## config.mk

```make
export PLATFORM = ihp-sg13g2
export DESIGN_NAME = bram_queue_drain
export DESIGN_NICKNAME = d
export VERILOG_FILES = /design/src/rtl/bram_queue_drain.sv
export SDC_FILE = /design/constraint.sdc
export NUM_CORES = 1
export LEC_CHECK = 0
export ABC_AREA = 1
export BUFFER_PORTS_ARGS = -buffer_cell sg13g2_buf_2
export CORE_ASPECT_RATIO = 0.6
export CORE_UTILIZATION = 48
export CTS_BUF_LIST = sg13g2_buf_2
export DETAILED_ROUTE_END_ITERATION = 16
export PLACE_DENSITY = 0.8
export SETUP_SLACK_MARGIN = 0.5
export SYNTH_ARGS = -nofsm -noshare
export SYNTH_HDL_FRONTEND = slang
export SYNTH_HIERARCHICAL = 1
export SYNTH_SLANG_ARGS = --single-unit
```

## constraint.sdc

```tcl
create_clock -name CLK -period 2.4 [get_ports CLK]
set_input_delay 0.24 -clock CLK [delete_from_list [all_inputs] [get_ports CLK]]
set_output_delay 0.24 -clock CLK [all_outputs]
set_load 0.02 [all_outputs]
```

## src/rtl/bram_queue_drain.sv

```systemverilog
// bram_queue_drain: read side of the N_BRAM-lane BRAM ring-queue store.
//   Owns port B of every lane BRAM. A lane's tail word is a fresh entry when
//   its phase bit matches the lane's expected phase. Ready lanes are served
//   round-robin into a single valid/ack output slot.
// Ports:
//   CLK, RESET_N      clock, async active-low reset
//   writer_ready      writer finished its initialising pass over all lanes
//   addrb / qtail     per-lane tail pointers (port-B address / to writer)
//   doutb             per-lane port-B read data {phase, payload}, 1-cycle latency
//   dout_val/dout/dout_lane/dout_ack  output slot handshake
//   error             sticky sequence error (0 unless SEQ_CHECK_EN)
// Optional feature: define SEQ_CHECK_EN to enable per-lane sequence checking.
// DELAY is a simulation-only parameter kept for interface compatibility; the
// RTL applies no assignment delays.

module bram_queue_lane #(
  parameter int AW = 10,
  parameter int DW = 20
) (
  input  logic          CLK,
  input  logic          RESET_N,
  input  logic [DW:0]   rd_word,
  input  logic          grant,
  input  logic          hold_stale,
  output logic [AW-1:0] tail,
  output logic          elig,
  output logic [DW-1:0] payload
);
  logic [AW-1:0] tail_q, tail_d;
  logic          phase_q, phase_d;
  logic          stale_q, stale_d;

  always_comb begin
    tail_d  = tail_q;
    phase_d = phase_q;
    // stale lasts exactly one cycle after a grant: the BRAM needs that edge
    // to sample the new tail address before its output is trustworthy.
    stale_d = hold_stale & stale_q;
    if (grant) begin
      tail_d  = tail_q + 1'b1;
      stale_d = 1'b1;
      if (&tail_q) phase_d = ~phase_q;
    end
  end

  always_ff @(posedge CLK or negedge RESET_N) begin
    if (!RESET_N) begin
      tail_q  <= '0;
      phase_q <= 1'b1;
      stale_q <= 1'b1;
    end else begin
      tail_q  <= tail_d;
      phase_q <= phase_d;
      stale_q <= stale_d;
    end
  end

  assign tail    = tail_q;
  assign elig    = (rd_word[DW] == phase_q) && !stale_q;
  assign payload = rd_word[DW-1:0];
endmodule

module bram_queue_drain #(
  parameter int DELAY          = 1,
  parameter int N_BRAM         = 8,
  parameter int BRAM_ADDR_SIZE = 10,
  parameter int BRAM_DATA_SIZE = 20
) (
  input  logic                                   CLK,
  input  logic                                   RESET_N,
  input  logic                                   writer_ready,
  output logic [N_BRAM*BRAM_ADDR_SIZE-1:0]       addrb,
  input  logic [N_BRAM*(BRAM_DATA_SIZE+1)-1:0]   doutb,
  output logic [N_BRAM*BRAM_ADDR_SIZE-1:0]       qtail,
  output logic                                   dout_val,
  output logic [BRAM_DATA_SIZE-1:0]              dout,
  output logic [$clog2(N_BRAM)-1:0]              dout_lane,
  input  logic                                   dout_ack,
  output logic                                   error
);
  localparam int AW = BRAM_ADDR_SIZE;
  localparam int DW = BRAM_DATA_SIZE;
  localparam int LW = $clog2(N_BRAM);

`ifdef SEQ_CHECK_EN
  typedef enum logic [1:0] {S_INIT, S_RUN, S_ERR} state_t;
`else
  typedef enum logic [1:0] {S_INIT, S_RUN} state_t;
`endif

  state_t state_q, state_d;
  logic          dout_val_q, dout_val_d;
  logic [DW-1:0] dout_q, dout_d;
  logic [LW-1:0] dout_lane_q, dout_lane_d;
  logic [LW-1:0] rr_q, rr_d;

  logic [N_BRAM-1:0][DW:0]   rd_word;
  logic [N_BRAM-1:0][AW-1:0] tail;
  logic [N_BRAM-1:0][DW-1:0] payload;
  logic [N_BRAM-1:0]         elig, grant;
  logic                      hold_stale, load, found, do_grant;
  logic [LW-1:0]             idx, gsel;

  assign rd_word = doutb;
  assign addrb   = tail;
  assign qtail   = tail;

  for (genvar i = 0; i < N_BRAM; i++) begin : g_lane
    bram_queue_lane #(.AW(AW), .DW(DW)) u_lane (
      .CLK       (CLK),
      .RESET_N   (RESET_N),
      .rd_word   (rd_word[i]),
      .grant     (grant[i]),
      .hold_stale(hold_stale),
      .tail      (tail[i]),
      .elig      (elig[i]),
      .payload   (payload[i])
    );
  end

  // stale survives only while still waiting for the writer's init pass.
  assign hold_stale = (state_q == S_INIT) && !writer_ready;

  // Round-robin: search rr+1 .. rr+N_BRAM (wrapping), first eligible wins.
  always_comb begin
    load  = (state_q == S_RUN) && (!dout_val_q || dout_ack);
    found = 1'b0;
    gsel  = rr_q;
    idx   = '0;
    for (int k = 1; k <= N_BRAM; k++) begin
      idx = rr_q + LW'(k);
      if (!found && elig[idx]) begin
        found = 1'b1;
        gsel  = idx;
      end
    end
    do_grant = load && found;
    grant    = '0;
    if (do_grant) grant[gsel] = 1'b1;
  end

`ifdef SEQ_CHECK_EN
  logic                      error_q, error_d;
  logic [N_BRAM-1:0][DW-1:0] exp_q, exp_d;
`endif

  always_comb begin
    state_d     = state_q;
    dout_val_d  = dout_val_q;
    dout_d      = dout_q;
    dout_lane_d = dout_lane_q;
    rr_d        = rr_q;
`ifdef SEQ_CHECK_EN
    error_d     = error_q;
    exp_d       = exp_q;
`endif
    case (state_q)
      S_INIT: if (writer_ready) state_d = S_RUN;
      S_RUN: begin
        if (do_grant) begin
          dout_d      = payload[gsel];
          dout_lane_d = gsel;
          dout_val_d  = 1'b1;
          rr_d        = gsel;
`ifdef SEQ_CHECK_EN
          // The mismatching entry is still presented; only granting stops.
          if (payload[gsel] == exp_q[gsel]) exp_d[gsel] = exp_q[gsel] + 1'b1;
          else begin
            error_d = 1'b1;
            state_d = S_ERR;
          end
`endif
        end else if (load && dout_val_q) begin
          dout_val_d = 1'b0;
        end
      end
`ifdef SEQ_CHECK_EN
      S_ERR: if (dout_val_q && dout_ack) dout_val_d = 1'b0;
`endif
      default: ;
    endcase
  end

  always_ff @(posedge CLK or negedge RESET_N) begin
    if (!RESET_N) begin
      state_q     <= S_INIT;
      dout_val_q  <= 1'b0;
      dout_q      <= '0;
      dout_lane_q <= '0;
      rr_q        <= LW'(N_BRAM - 1);
    end else begin
      state_q     <= state_d;
      dout_val_q  <= dout_val_d;
      dout_q      <= dout_d;
      dout_lane_q <= dout_lane_d;
      rr_q        <= rr_d;
    end
  end

`ifdef SEQ_CHECK_EN
  always_ff @(posedge CLK or negedge RESET_N) begin
    if (!RESET_N) begin
      error_q <= 1'b0;
      exp_q   <= '0;
    end else begin
      error_q <= error_d;
      exp_q   <= exp_d;
    end
  end
  assign error = error_q;
`else
  assign error = 1'b0;
`endif

  assign dout_val  = dout_val_q;
  assign dout      = dout_q;
  assign dout_lane = dout_lane_q;
endmodule

```

==> results of run 1 <==
through the flow:
| step | worst slack (ps) | utilization [%] | area (µm²) | hold slack (ps) | std cells |
|---|---|---|---|---|---|
| global placement | -250 | 54.8 | 18100 | 279 | 1490 |
| finish | -146 | 63.4 | 20900 | 122 | 1634 |
| floorplan | -166 | - | 16100 | 272 | 1235 |
| global route | -317 | 63.4 | 20900 | 85.5 | 1634 |
| detailed placement | -324 | 54.8 | 18100 | 282 | 1490 |
| CTS | -31.5 | 61.7 | 20300 | 16.6 | 1605 |
cells in the mapped netlist, drive strengths merged:
cell type,n
xnor2,38
inv,108
o21ai,44
nand2,226
tielo,1
and2,2
dlygate4sd2,1
nor3,18
mux2,1
a21oi,53
nand3,173
nor2b,12
nand3b,2
buf,285
nor2,98
xor2,33
nand4,8
dfrbpq,124
nand2b,4
a21o,3
a22oi,1
worst max path at each step:
stage | startpoint | to | slack [ps] | cells past startpoint
after floorplan | rr_q[0] | g_lane[1].u_lane/phase_q | -170 | 24
after global placement | doutb[167] | dout[7] | -250 | 24
after detailed placement | doutb[167] | dout[7] | -320 | 24
after CTS | rr_q[0] | g_lane[6].u_lane/phase_q | -30 | 23
after global routing | g_lane[1].u_lane/phase_q | g_lane[6].u_lane/phase_q | -320 | 27
final | rr_q[0] | g_lane[6].u_lane/phase_q | -150 | 24
what timing repair did:
action	in CTS	in global routing
resized for setup	211	66
endpoints found under the setup margin	121	122
cloned	0	0
endpoints found under the hold margin	0	1
pin swaps	91	60
hold buffers	0	1
setup buffers	62	28
cell families after synthesis:
kind of cell | count (synthesis) | share of synthesized area [%]
simple gates | 543 | 29.1
buf+inv | 394 | 20.3
flops | 124 | 37.9
compound gates | 101 | 6.13
xor+xnor | 71 | 6.43
mux | 1 | 0.113
other cells | 1 | 0.0453
worst reg2reg max path: cells and delay by family, from the launching register on:
family	cells	stage delay, ps
buffers and inverters	6	560
flip-flops	1	280
AND/OR/NAND/NOR	17	1520
XOR/XNOR	1	100
per-layer routing:
layer	wire length (µm)	GRT usage, %	share of wire, %
Metal2	21700	25.1	53
Metal3	18500	18.0	45
Metal4	982	0.0909	2.4
Metal5	27	0	0.066
sequential cells by signal, summed over array words and instances, names as in the netlist:
name                   flops
dout                      20
dout_lane                  3
dout_val                   1
g_lane.u_lane/phase_q      8
g_lane.u_lane/stale_q      8
g_lane.u_lane/tail        80
rr_q                       3
state_q                    1
area by class of cell:
type	count	area (µm²)	share of cell area (%)
Clock buffer	49	445	2.13
Clock inverter	4	21.8	0.104
Inverter	108	635	3.04
Multi-Input combinational cell	716	7140	34.1
Sequential cell	124	6090	29.1
Tie cell	1	7.26	0.0347
Timing Repair Buffer	632	6570	31.4
==> flow_summary.yaml, run 1 <==
grt:
  grt_pass1_wl_mm: 60.1
  antenna_found_initial: 0
  grt_pass1_vias: 8811
  grt_max_degree: 17
  track_usage_pct: 10.6
  grt_overflow: 0
job:
  cap_violations: 0
worst_setup_path:
  crit_chain: "inv_4 -> buf_8 -> nand2_1 -> nand3_1 -> nand3_1 -> nand2_1 -> nor2_2 -> nand3_1 -> buf_4 -> nor2_2 -> nand2_2 -> nand2_2 -> xnor2_1 -> buf_2 -> nand2_2 -> buf_1 -> nor2_2 -> nand2_2 -> nor2_2 -> nand4_1 -> buf_4 -> nor3_2 -> nand3_1 -> nand2_1"
  path_buf_inv: 6
  slowest_stage: "dfrbpq_2"
  critPathKind: "flop to flop"
  crit_path_end_kind: "flop"
  r2r_setup_slack_ps: -150
  worstPathMaxFanout: 8
  crit_family: "simple AND/OR/NAND/NOR gates"
  required_ps: 2680
  cp_slowest_stage_delay_ps: 280
  worst_setup_path_start_kind: "flop"
  reg2reg_depth: 24
  r2r_end: "g_lane[6].u_lane/phase_q"
  r2r_start: "rr_q[0]"
  arrival_ps: 2830
status:
  status: "finished, violations left"
  violations: "fanout limit, setup timing"
routing:
  routed_wl_mm: 41.1
  firstDrtPassIters: 4
  ant_nets: 0
  drc: 0
  wl_per_cell_um: 25.2
  vias: 8602
  avgViaCountPerCell: 5.26
  dr.first_iter.drc_count: 433
timing:
  max_freq_mhz: 393
  final-max-slew-violation-count: 0
  slew-limit-headroom_pct: 88.1
  fin_setup_tns_ps: -2080
  rsz0062_at_grt: "yes"
  hold_viol_final: 0
  setup_ws_ps: -146
  setup_viol: 38
  finalClockSkew_ps: 21.2
  min_period_over_period_pct: 106
  tightest_slew_ps: 299
  period_needed_ps: 2550
  fanout_violations: 1
placed_design:
  hpwl_mm: 32.1
  place_congestion: 0.591
  io_buffers: 355
cts:
  cts_buffer_depth: 3
  clk_pin_slew_worst_paths_ps: 60
  cts_tree: "done"
  insertion_delay_ps: 400
  numCtsBuffers: 49
  ctsRootBufferMaster: "buf_2"
  cts_num_sinks: 124
  cts_max_level: 5
logic_synthesis:
  synth_seq_cells: 124
  postSynthAreaPerCell_um2: 13.0
  ys_warn_count: 11
  synthDominantCellAreaShare_pct: 37.9
  netlist_instances: 1235
  syn-cell-area_um2: 16000
  yosys.area.top_type: "dfrbpq_1"
  ys_seq_area_share_pct: 37.9
  ys_types: 32
  syn-num-nets: 1407
  synth.area.top_cells: "dfrbpq_1, buf_1, nand3_1"
final_layout:
  layout-drive-gt1-share_pct: 43.7
  fill_cells: 1809
  final_common_cell: "buf_2"
  antennaDiodeCount: 0
  nets: 1804
  final_cell_mix: "buf_2, nand3_1, buf_1, nand2_1, dfrbpq_1"
  syn_to_final_growth_pct: 30.3
floorplanning:
  fp-row-count: 37
  die_w_um: 271
  pin_count: 357
  taps: 0
  start_util_pct: 48.7
  coreArea_um2: 33000
  dieArea_um2: 47900
  die_h_um: 177
min_path:
  hold_class: "input pin to async pin"
Power of run 1 is left out: the tool's default activity adds up to more than one toggle a clock period on the data nets, which glitch-free logic cannot reach.
==> run 2, diff against run 1 <==
MAX_ROUTING_LAYER = Metal4   (was not set)
==> flow_summary.yaml, run 2 (synthesis results as in run 1) <==
grt:
  gr-usage-metal2_pct: 25.1
  grt_pass1_vias: 8886
  use_metal3_pct: 18.0
  track_usage_pct: 14.7
  grt_overflow: 0
  busiest_layer: "Metal2"
  grt_max_degree: 17
  grt_pass1_wl_mm: 60.2
  antenna_found_initial: 0
  gr-usage-metal4_pct: 0.0909
routing:
  ant_nets: 0
  routed-wl-metal3_mm: 18.5
  vias: 8654
  dr.first_iter.drc_count: 434
  wl_per_cell_um: 25.1
  drc: 0
  avgViaCountPerCell: 5.27
  wl_metal4_mm: 1.03
  routed_wl_mm: 41.3
  firstDrtPassIters: 4
  drt-metal2-wl_mm: 21.8
cts:
  numCtsBuffers: 49
  clk_pin_slew_worst_paths_ps: 60
  cts_tree: "done"
  cts_buffer_depth: 3
  insertion_delay_ps: 400
  cts_max_level: 5
  cts_num_sinks: 124
  ctsRootBufferMaster: "buf_2"
final_layout:
  syn_to_final_growth_pct: 31.5
  nets: 1813
  final_common_cell: "buf_2"
  largest_reg_flops: 80
  post-route-util_pct: 64.0
  final_cell_mix: "buf_2, nand3_1, buf_1, nand2_1, dfrbpq_1"
  layout-drive-gt1-share_pct: 44.7
  fill_cells: 1788
  antennaDiodeCount: 0
timing:
  finalClockSkew_ps: 19.1
  fanout_violations: 1
  setup_viol: 43
  fin_setup_tns_ps: -2850
  min_period_over_period_pct: 106
  rsz0062_at_grt: "yes"
  hold_viol_final: 0
  slew-limit-headroom_pct: 86.6
  period_needed_ps: 2560
  tightest_slew_ps: 336
  setup_ws_ps: -155
  max_freq_mhz: 391
  final-max-slew-violation-count: 0
worst_setup_path:
  critPathKind: "flop to flop"
  crit_path_end_kind: "flop"
  required_ps: 2680
  worstPathMaxFanout: 8
  worst_setup_path_start_kind: "flop"
  arrival_ps: 2830
floorplanning:
  start_util_pct: 48.7
  fp-row-count: 37
  coreArea_um2: 33000
  die_h_um: 177
  die_w_um: 271
  dieArea_um2: 47900
  taps: 0
  pin_count: 357
status:
  status: "finished, violations left"
  violations: "fanout limit, setup timing"
job:
  cap_violations: 0
min_path:
  hold_class: "input pin to async pin"
placed_design:
  dpl_worst_slack_ps: -324
  io_buffers: 355
  place_congestion: 0.743
  hpwl_mm: 32.1
[run 2: cell types whose count changed in the layout (fill, tap and decap cells not counted), moves of 2 or more]
cell     before  now
nor2_2       55   59
buf_1       170  172
inv_2         4    7
inv_1       105  102
a21oi_1      30   26
nor2_1       43   39
buf_8        20   22
nand2_2      93   95
buf_2       453  458
nand2_1     133  131
a21oi_2      23   27
[run 2: area by class of cell]
cell class	count	area [µm²]	share of cell area [%]
Clock buffer	49	445	2.11
Clock inverter	4	21.8	0.103
Multi-Input combinational cell	716	7180	34.1
Sequential cell	124	6090	28.9
Timing Repair Buffer	641	6710	31.8
Tie cell	1	7.26	0.0344
Inverter	108	640	3.04
[run 2: worst max-delay path: stages, from the launching register on]
cell and delay [ps]:
dfrbpq_2 280, nor2_2 80, nor2_2 160, nand2_2 90
nand3_1 80, nand2_1 90, nor2_2 90, nand3_1 90
buf_4 100, nor2_2 80, nand2_2 80, nand2_2 50
xnor2_1 90, buf_2 100, nand2_2 90, buf_2 100
nor2_2 110, nand2_2 90, nor2_2 70, nand4_1 110
buf_4 120, nor2_2 80, nand3_1 80, nand2_1 50
nand2_1 60
[run 2: timing repair]
item                                   CTS  global route
hold buffers                             0             1
setup buffers                           62            37
setup endpoints to repair              121           122
endpoints found under the hold margin    0             1
gates resized for setup                211            91
pin swaps                               91            77
[run 2: routing by layer]
metal | vias to the layer above | share of wire (%)
Metal5 | - | 0
Metal4 | 0 | 2.5
Metal3 | 168 | 45
Metal2 | 3912 | 53
Metal1 | 4574 | -
[run 2: worst paths after layout]
kind | start | to | slack, ps | depth (start not counted)
worst max-delay path | rr_q[0] | g_lane[6].u_lane/phase_q | -160 | 24
worst min-delay path | RESET_N | g_lane[0].u_lane/tail[7] | 120 | 1
worst max register to register | rr_q[0] | g_lane[6].u_lane/phase_q | -160 | 24
worst min register to register | dout_lane[2] | dout_lane[2] | 290 | 2
max in group asynchronous | RESET_N | rr_q[2] | 1530 | 4
min in group CLK | doutb[122] | dout[17] | 130 | 5
[run 2: per-stage QoR]
stage,cell area [µm²],std cells,hold slack [ps]
6_report,21100,1643,120
3_5_place_dp,18100,1490,282
5_1_grt,21100,1643,88.0
3_3_place_gp,18100,1490,279
4_1_cts,20300,1605,16.6
2_1_floorplan,16100,1235,272
Power of run 2 is left out for the same reason.
==> run 3, diff against run 2 <==
CELL_PAD_IN_SITES_DETAIL_PLACEMENT = 0   (was not set)
CELL_PAD_IN_SITES_GLOBAL_PLACEMENT = 1   (was not set)
CORE_UTILIZATION = 35   (was 48)
HOLD_SLACK_MARGIN = 0.12   (was not set)
PLACE_DENSITY = not set   (was 0.8)
PLACE_DENSITY_LB_ADDON = 0.1   (was not set)
==> flow_summary.yaml, run 3 (synthesis results as in run 1) <==
cts:
  cts_num_sinks: 124
  insertion_delay_ps: 440
  ctsRootBufferMaster: "buf_2"
  clk_pin_slew_worst_paths_ps: 60
  numCtsBuffers: 49
  cts_buffer_depth: 3
  cts_max_level: 5
  cts_tree: "done"
grt:
  grt_pass1_vias: 9634
  grt_pass1_wl_mm: 67.7
  grt_overflow: 0
  track_usage_pct: 13.2
  antenna_found_initial: 0
  grt_max_degree: 17
timing:
  setup_viol: 54
  min_period_over_period_pct: 105
  tightest_slew_ps: 255
  period_needed_ps: 2530
  slew-limit-headroom_pct: 89.8
  rsz0062_at_grt: "yes"
  final-max-slew-violation-count: 0
  finalClockSkew_ps: 27.8
  hold_viol_final: 0
  fanout_violations: 1
  setup_ws_ps: -125
  max_freq_mhz: 396
worst_setup_path:
  crit_family: "simple AND/OR/NAND/NOR gates"
  path_common_cell: "nand2_2"
  crit_path_end_kind: "flop"
  slowest_stage: "dfrbpq_2"
  worst_setup_path_start_kind: "flop"
  worstPathMaxFanout: 3
  required_ps: 2710
  arrival_ps: 2840
  critPathKind: "flop to flop"
  path_buf_inv: 6
  cp_slowest_stage_delay_ps: 210
final_layout:
  post-route-util_pct: 49.4
  layout-drive-gt1-share_pct: 42.3
  register_area_um2: 6080
  fill_cells: 2754
  syn_to_final_growth_pct: 38.1
  final_common_cell: "buf_2"
  final_cell_mix: "buf_2, buf_1, nand3_1, nand2_1, dfrbpq_1"
  final_cells: 1733
  largest_reg_flops: 80
  antennaDiodeCount: 0
  stdcell_area_um2: 22100
  multi_input_area_um2: 7150
  nets: 1902
routing:
  ant_nets: 0
  drc: 0
  firstDrtPassIters: 4
  dr.first_iter.drc_count: 374
  wl_per_cell_um: 26.9
  avgViaCountPerCell: 5.10
  routed_wl_mm: 46.6
  vias: 8841
floorplanning:
  die_w_um: 311
  taps: 0
  dieArea_um2: 62500
  start_util_pct: 35.7
  die_h_um: 201
  pin_count: 357
  coreArea_um2: 44900
  fp-row-count: 43
placed_design:
  hpwl_mm: 36.9
  io_buffers: 355
  dpl_worst_slack_ps: -526
  placed_cells: 1513
  dpl_cell_area_um2: 18300
  place_congestion: 0.708
min_path:
  hold_class: "input pin to flop"
job:
  cap_violations: 0
status:
  status: "finished, violations left"
  violations: "fanout limit, setup timing"
## run 3: cell types whose count changed in the layout (fill, tap and decap cells not counted), sizes merged
cell and change:
buf +28, dlygate4sd3 +62
## run 3: routing by layer
layer | share of wire [%] | wire, µm | track usage (%) | vias up
Metal1 | - | - | - | 4769
Metal5 | 0 | 0 | - | -
Metal2 | 48 | 22600 | 20.6 | 3938
Metal4 | 1.7 | 788 | 0.0704 | 0
Metal3 | 50 | 23300 | 17.6 | 134
## run 3: final cells by class
cell class	instances	share of cell area, %
Clock inverter	4	0.0983
Multi-Input combinational cell	716	32.3
Timing Repair Buffer	730	35.3
Tie cell	1	0.0328
Sequential cell	124	27.5
Clock buffer	50	2.05
Inverter	108	2.79
## run 3: final timing paths
path                       slack, ps  cells after the start                startpoint                        to
max in group asynchronous       1230                      5                   RESET_N  g_lane[4].u_lane/tail[7]
min in group asynchronous        440                      2                   RESET_N  g_lane[1].u_lane/tail[7]
max                             -130                     27  g_lane[2].u_lane/phase_q  g_lane[2].u_lane/phase_q
max reg2reg                     -130                     27  g_lane[2].u_lane/phase_q  g_lane[2].u_lane/phase_q
min reg2reg                      300                      2              dout_lane[1]              dout_lane[1]
min                              180                      5                 doutb[18]                  dout[18]
## run 3: worst register-to-register path, stage by stage, from the launching register on
cell,delay [ps]
dfrbpq_2,210
nor2_2,40
nor3_2,140
buf_1,110
inv_2,30
nand2_2,30
nand2_2,70
nand2_2,50
nand3_1,140
nand2_2,90
nor2_2,40
buf_1,80
nand2_2,50
nor2_2,60
nor3_2,80
nand2_2,70
xnor2_1,110
buf_2,110
nand2_2,80
buf_8,90
nor2_2,80
nand2_2,80
nor2_2,90
nand4_1,90
buf_2,110
nor3_2,130
nand3_1,110
nand2_1,50
## run 3: stage by stage
| stage | setup TNS, ps | hold slack [ps] |
|---|---|---|
| floorplan | -4650 | 272 |
| global placement | -26150 | 281 |
| detailed placement | -26940 | 284 |
| CTS | -412 | 120 |
| global route | -18280 | 120 |
| finish | -3660 | 176 |
## run 3: repair_timing
action,CTS,global route
hold buffers,54,9
gates resized for setup,245,36
setup buffers,79,24
pin swaps,103,46
hold endpoints to repair,22,6
setup endpoints to repair,121,122
Power of run 3 is left out for the same reason.
